### src/rtl/panel_matrix_responder.sv
// Panel-side end of the front-panel lamp/switch matrix: rebuilds the lamp frame and answers switch-row strobes.
// Optional feature macro: PANEL_DECAY_EN (lamps held lit until off in two consecutive committed frames).
module panel_matrix_responder #(
  parameter int SETTLE  = 4,
  parameter int TIMEOUT = 4000000,
  parameter int CNT_W   = 22
) (
  input  logic        clk,
  input  logic        rst,
  input  logic [7:0]  led_row,
  input  logic [2:0]  sw_row_n,
  input  logic [11:0] col_i,
  output logic [11:0] col_o,
  output logic [11:0] col_oe,
  input  logic [11:0] sr,
  input  logic [2:0]  dfsr,
  input  logic [2:0]  ifsr,
  input  logic [7:0]  keys,
  output logic [95:0] led_frame,
  output logic        frame_stb,
  output logic        frame_err,
  output logic        link_ok,
  output logic [1:0]  fsm_state
);

  localparam int SET_W = $clog2(SETTLE + 1);
  localparam logic [CNT_W-1:0] T_MAX = CNT_W'(TIMEOUT);

  localparam logic [1:0] ST_IDLE   = 2'd0;
  localparam logic [1:0] ST_STABLE = 2'd1;
  localparam logic [1:0] ST_HOLD   = 2'd2;

  logic [7:0]  led_row_m, led_row_s;
  logic [2:0]  sw_row_n_m, sw_row_n_s;
  logic [11:0] col_i_m, col_i_s;
  logic [11:0] sr_m, sr_s;
  logic [2:0]  dfsr_m, dfsr_s;
  logic [2:0]  ifsr_m, ifsr_s;
  logic [7:0]  keys_m, keys_s;

  logic [1:0]       state;
  logic [7:0]       row_q;
  logic [2:0]       row_idx;
  logic [SET_W-1:0] cnt;
  logic [95:0]      row_buf;
  logic [95:0]      next_buf;
  logic [6:0]       row_seen;
  logic [CNT_W-1:0] tcnt;
  logic             conflict_q;

  logic [2:0]  led_idx;
  logic        led_onehot;
  logic        led_bad;
  logic [2:0]  sw_low;
  logic        sw_one;
  logic        sw_multi;
  logic        strobe_clash;
  logic        conflict;
  logic        conflict_rise;
  logic        capture;
  logic        last_row;
  logic        commit;
  logic        discard;
  logic        drive;
  logic [11:0] sw_pat;

  assign col_o     = '0;
  assign fsm_state = state;

  // Synchronisers; the switch strobes rest at their idle (all high) value.
  always_ff @(posedge clk or posedge rst) begin
    if (rst) begin
      led_row_m  <= '0;
      led_row_s  <= '0;
      sw_row_n_m <= '1;
      sw_row_n_s <= '1;
      col_i_m    <= '0;
      col_i_s    <= '0;
      sr_m       <= '0;
      sr_s       <= '0;
      dfsr_m     <= '0;
      dfsr_s     <= '0;
      ifsr_m     <= '0;
      ifsr_s     <= '0;
      keys_m     <= '0;
      keys_s     <= '0;
    end else begin
      led_row_m  <= led_row;
      led_row_s  <= led_row_m;
      sw_row_n_m <= sw_row_n;
      sw_row_n_s <= sw_row_n_m;
      col_i_m    <= col_i;
      col_i_s    <= col_i_m;
      sr_m       <= sr;
      sr_s       <= sr_m;
      dfsr_m     <= dfsr;
      dfsr_s     <= dfsr_m;
      ifsr_m     <= ifsr;
      ifsr_s     <= ifsr_m;
      keys_m     <= keys;
      keys_s     <= keys_m;
    end
  end

  always_comb begin
    led_idx = '0;
    for (int i = 0; i < 8; i++) begin
      if (led_row_s[i]) led_idx = 3'(i);
    end
  end

  assign led_onehot    = (led_row_s != 8'd0) && ((led_row_s & (led_row_s - 8'd1)) == 8'd0);
  assign led_bad       = (led_row_s != 8'd0) && !led_onehot;
  assign sw_low        = ~sw_row_n_s;
  assign sw_one        = (sw_low != 3'd0) && ((sw_low & (sw_low - 3'd1)) == 3'd0);
  assign sw_multi      = (sw_low != 3'd0) && !sw_one;
  assign strobe_clash  = (led_row_s != 8'd0) && (sw_low != 3'd0);
  assign conflict      = led_bad || sw_multi || strobe_clash;
  assign conflict_rise = conflict && !conflict_q;

  // A capture needs a clean strobe, so commit/discard never coincide with a conflict pulse.
  assign capture  = (state == ST_STABLE) && !conflict && (led_row_s == row_q) &&
                    (cnt == SET_W'(SETTLE));
  assign last_row = (row_idx == 3'd7);
  assign commit   = capture && last_row && (&row_seen);
  assign discard  = capture && last_row && !(&row_seen);

  always_comb begin
    next_buf = row_buf;
    next_buf[12*row_idx +: 12] = ~col_i_s;
  end

  always_ff @(posedge clk or posedge rst) begin
    if (rst) begin
      state   <= ST_IDLE;
      row_q   <= '0;
      row_idx <= '0;
      cnt     <= '0;
    end else begin
      case (state)
        ST_IDLE: begin
          if (led_onehot && (sw_row_n_s == 3'b111)) begin
            state   <= ST_STABLE;
            row_q   <= led_row_s;
            row_idx <= led_idx;
            cnt     <= SET_W'(1);
          end
        end
        ST_STABLE: begin
          if (conflict || (led_row_s != row_q)) state <= ST_IDLE;
          else if (cnt == SET_W'(SETTLE))      state <= ST_HOLD;
          else                                   cnt   <= cnt + 1'b1;
        end
        ST_HOLD: begin
          if (conflict || (led_row_s != row_q)) state <= ST_IDLE;
        end
        default: state <= ST_IDLE;
      endcase
    end
  end

  always_ff @(posedge clk or posedge rst) begin
    if (rst) begin
      row_buf  <= '0;
      row_seen <= '0;
    end else if (capture) begin
      row_buf <= next_buf;
      if (last_row) begin
        row_seen <= '0;
      end else begin
        for (int i = 0; i < 7; i++) begin
          if (row_idx == 3'(i)) row_seen[i] <= 1'b1;
        end
      end
    end
  end

`ifdef PANEL_DECAY_EN
  // off_once marks a lit lamp that has read off in exactly one committed frame.
  logic [95:0] off_once;
  logic [95:0] off_next;

  assign off_next = ~next_buf & led_frame & ~off_once;

  always_ff @(posedge clk or posedge rst) begin
    if (rst) begin
      led_frame <= '0;
      off_once  <= '0;
    end else if (commit) begin
      led_frame <= next_buf | off_next;
      off_once  <= off_next;
    end
  end
`else
  always_ff @(posedge clk or posedge rst) begin
    if (rst) begin
      led_frame <= '0;
    end else if (commit) begin
      led_frame <= next_buf;
    end
  end
`endif

  always_ff @(posedge clk or posedge rst) begin
    if (rst) begin
      frame_stb  <= 1'b0;
      frame_err  <= 1'b0;
      conflict_q <= 1'b0;
    end else begin
      frame_stb  <= commit;
      frame_err  <= discard || conflict_rise;
      conflict_q <= conflict;
    end
  end

  assign drive = sw_one && (led_row_s == 8'd0);

  always_comb begin
    case (sw_row_n_s)
      3'b110:  sw_pat = sr_s;
      3'b101:  sw_pat = {dfsr_s, ifsr_s, 6'b0};
      3'b011:  sw_pat = {keys_s, 4'b0};
      default: sw_pat = '0;
    endcase
  end

  always_ff @(posedge clk or posedge rst) begin
    if (rst) begin
      col_oe <= '0;
    end else begin
      col_oe <= drive ? sw_pat : 12'd0;
    end
  end

  always_ff @(posedge clk or posedge rst) begin
    if (rst) begin
      tcnt    <= '0;
      link_ok <= 1'b0;
    end else if (commit) begin
      tcnt    <= '0;
      link_ok <= 1'b1;
    end else if (tcnt != T_MAX) begin
      tcnt <= tcnt + 1'b1;
    end else begin
      link_ok <= 1'b0;
    end
  end

endmodule

### config.mk
export PLATFORM = ihp-sg13g2
export DESIGN_NAME = panel_matrix_responder
export DESIGN_NICKNAME = d
export VERILOG_FILES = /design/src/rtl/panel_matrix_responder.sv
export SDC_FILE = /design/constraint.sdc
export NUM_CORES = 1
export LEC_CHECK = 0
export BUFFER_PORTS_ARGS = -buffer_cell sg13g2_buf_4
export CAP_MARGIN = 20
export CORE_UTILIZATION = 55
export CTS_BUF_LIST = sg13g2_buf_8
export DETAILED_ROUTE_END_ITERATION = 6
export PLACE_DENSITY = 0.77
export SLEW_MARGIN = 10
export SYNTH_ARGS = -nofsm -noshare
export SYNTH_HDL_FRONTEND = slang
export SYNTH_SLANG_ARGS = --single-unit
### constraint.sdc
create_clock -name clk -period 12.41 [get_ports clk]
set_input_delay 2.482 -clock clk [delete_from_list [all_inputs] [get_ports clk]]
set_output_delay 2.482 -clock clk [all_outputs]
set_load 0.01 [all_outputs]
==> results.py <==
metrics = {
    "outcome": {
        "status": "completed",
    },
    "sta": {
        "tightest_slew_ns": 0.553,
        "hold_violations": 0,
        "period_minus_slack_ns": 3.96,
        "rsz0062_at_grt": "false",
        "fin_crit_sh_pct": 31.9,
        "fanout_violations": 0,
        "clock_skew_ns": 0.00700,
        "worst_slack_ns": 8.45,
        "whs_ns": 0.191,
        "tns_ns": 0,
        "setup_viol": 0,
        "relSlewSlack_pct": 78.0,
        "fmax_ghz": 0.252,
        "slew_violations": 0,
    },
    "global_route": {
        "grt_util_metal3_pct": 14.8,
        "grt-ovfl-total": 0,
        "grt_pass1_wl_um": 67000,
        "gr-usage-all-layers_pct": 8.99,
        "antenna_found_initial": 0,
        "top_usage_layer": "Metal2",
        "grt_max_degree": 9,
        "grtUsagemetal2_pct": 21.7,
        "use_metal4_pct": 0.0559,
        "grt_pass1_vias": 9751,
    },
    "routing": {
        "wl_um": 42700,
        "drc_errors": 0,
        "final_antenna_net_count": 0,
        "avgRoutedWirePerCell_um": 27.4,
        "drt-pass1-iter-count": 4,
        "viasPerCell": 6.23,
        "drt_iter0_markers": 453,
        "vias": 9712,
    },
    "finish": {
        "area_delta_synth_final_pct": 14.1,
        "stdcell_area_mm2": 0.0289,
        "drive_gt1_share_pct": 15.8,
        "finalNetCount": 1606,
        "antennaDiodeCount": 0,
        "fin_util_pct": 63.8,
        "fin_cells": 1559,
        "area.sequential_mm2": 0.0166,
        "multi_input_area_mm2": 0.00722,
        "fillers": 2124,
    },
    "placed_design": {
        "placed_cells": 1501,
        "post-dp-hpwl_um": 33200,
        "pre_cts_slack_ns": 8.16,
        "io_buffers": 163,
        "place_area_mm2": 0.0276,
        "place_congestion": 0.514,
    },
    "pwr": {
        "ir_drop_uv": 1150,
        "power_mw": 2.14,
        "leakagePower_nw": 1230,
        "powerDensity_mw_per_mm2": 74.0,
    },
    "logic_synthesis": {
        "ys.warnings.count": 1,
        "synth_top_cell_by_area": "dfrbpq_1",
        "synthSimpleGateAreaFrac_pct": 14.4,
        "ys_top_cells_by_area": "dfrbpq_1, o21ai_1, nand2_1, nor2_1, a21oi_1",
        "synth_top_area_share_pct": 65.5,
        "netlist_area_mm2": 0.0253,
        "syn-instance-count": 1302,
        "synth_cell_types": 33,
        "syn_area_per_cell_um2": 19.5,
        "synth-main-ff-cell": "dfrbpq_1",
        "synth_comb_area_leader": "simple AND/OR/NAND/NOR gates",
        "synth-seq-cells": 339,
        "ys_seq_area_share_pct": 65.5,
        "synthMuxAreaShare_pct": 0.931,
        "synth_compound_area_share_pct": 11.5,
        "synth_xor_area_share_pct": 1.66,
    },
    "floorplanning": {
        "row_count": 56,
        "num_io_pins": 176,
        "start_util_pct": 55.9,
        "dieArea_mm2": 0.0623,
        "taps": 0,
        "die_w_um": 250,
        "dieHeight_um": 250,
        "coreArea_mm2": 0.0453,
    },
    "setup_path": {
        "cp_slowest_cell": "buf_1",
        "worstPathRequired_ns": 12.52,
        "max_stage_delay_ns": 0.26,
        "worstPathCellList": "buf_4, inv_1, buf_1, buf_1, buf_1, buf_1, buf_1, buf_1",
        "crit_path_start_kind": "primary input",
        "crit_top_cell": "buf_1",
        "cp_max_fo": 8,
        "worst-endpoint-arrival_ns": 4.08,
        "cp-end-kind": "async pin",
        "crit_type": "in -> async",
    },
    "clock_tree": {
        "ctsResizeCount": 0,
        "root_buffer": "buf_8",
        "clk_latency_ns": 0.29,
        "cts_setup_buffers": 0,
        "clk_pin_slew_ns": 0.03,
        "clkSinkCount": 339,
        "cts_tree": "done",
        "htreeDepth": 3,
        "clockBufferDepth": 3,
        "postCtsHoldBufs": 0,
        "numCtsBuffers": 52,
    },
    "job": {
        "max_cap_violations": 0,
    },
    "min_path": {
        "min_path_type": "reg -> reg",
    },
}
==> sequential cells by signal, indices dropped and copies added, names as in the netlist, 12 cells and up <==
name / cells
col_i_m: 12
col_i_s: 12
col_oe: 12
led_frame: 96
row_buf: 84
sr_m: 12
sr_s: 12
tcnt: 22
==> cell usage after synthesis, drive strengths merged (2+ instances only) <==
library cell,count
buf,131
or3,2
dfrbpq,339
nor4,7
o21ai,225
mux2,13
and3,2
inv,29
nand3,15
nor2,110
xnor2,18
nand2,226
nand2b,10
xor2,11
or2,9
a22oi,20
nor2b,10
and2,15
a21oi,69
and4,5
nor3,8
nand4,24
==> worst max-delay path: cells and delay by family <==
kind     cells  cell delay (ns)
buf+inv      8             1.59
==> placed cells by master, fill, tap and decap left out, drive strengths merged, types with 9 or more instances in the layout <==
cell type / count
a21oi: 69
a22oi: 20
and2: 15
buf: 376
dfrbpq: 339
inv: 30
mux2: 13
nand2: 226
nand2b: 10
nand3: 15
nand4: 24
nor2: 110
nor2b: 10
o21ai: 225
or2: 9
tielo: 12
xnor2: 18
xor2: 11
==> layer usage <==
layer   wire (um)  part of all wire [%]
Metal2      22100                    52
Metal3      19700                    46
Metal4        954                   2.2
Metal5         12                 0.028
==> power breakdown <==
| group | total (mW) | internal [mW] | switching (mW) |
|---|---|---|---|
| combinational | 0.0571 | 0.0195 | 0.0374 |
| clock | 0.594 | 0.338 | 0.255 |
| sequential | 1.49 | 1.48 | 0.00714 |
| total | 2.14 | 1.84 | 0.300 |
==> cell families after synthesis <==
logic type,after synthesis
compound gates,316
xor+xnor,29
buf+inv,160
flops,339
mux,13
other cells,1
simple gates,444
==> layout make-up <==
cell class                 instances  share of cell area (%)
timing repair buffer             319                    12.1
inverter                          29                   0.546
clock inverter                     1                  0.0376
sequential                       339                    57.4
multi-input combinational        802                    24.9
clock buffer                      57                    4.65
tie                               12                   0.301
==> worst paths after layout <==
| path | from | end | slack (ns) | cells past startpoint |
|---|---|---|---|---|
| setup reg to reg | led_row_s[7]$_DFF_PP0_ | led_frame[20]$_DFFE_PP0P_ | 9.77 | 12 |
| min in group asynchronous | rst | row_q[4]$_DFFE_PP0P_ | 2.75 | 3 |
| max in group clk | fsm_state[1]$_DFFE_PP0P_ | fsm_state[1] | 9.27 | 1 |
| setup / recovery | rst | led_frame[20]$_DFFE_PP0P_ | 8.45 | 8 |
| hold / removal | led_row_m[7]$_DFF_PP0_ | led_row_s[7]$_DFF_PP0_ | 0.19 | 0 |
| hold reg to reg | led_row_m[7]$_DFF_PP0_ | led_row_s[7]$_DFF_PP0_ | 0.19 | 0 |
(Power assumes the default switching activity.)
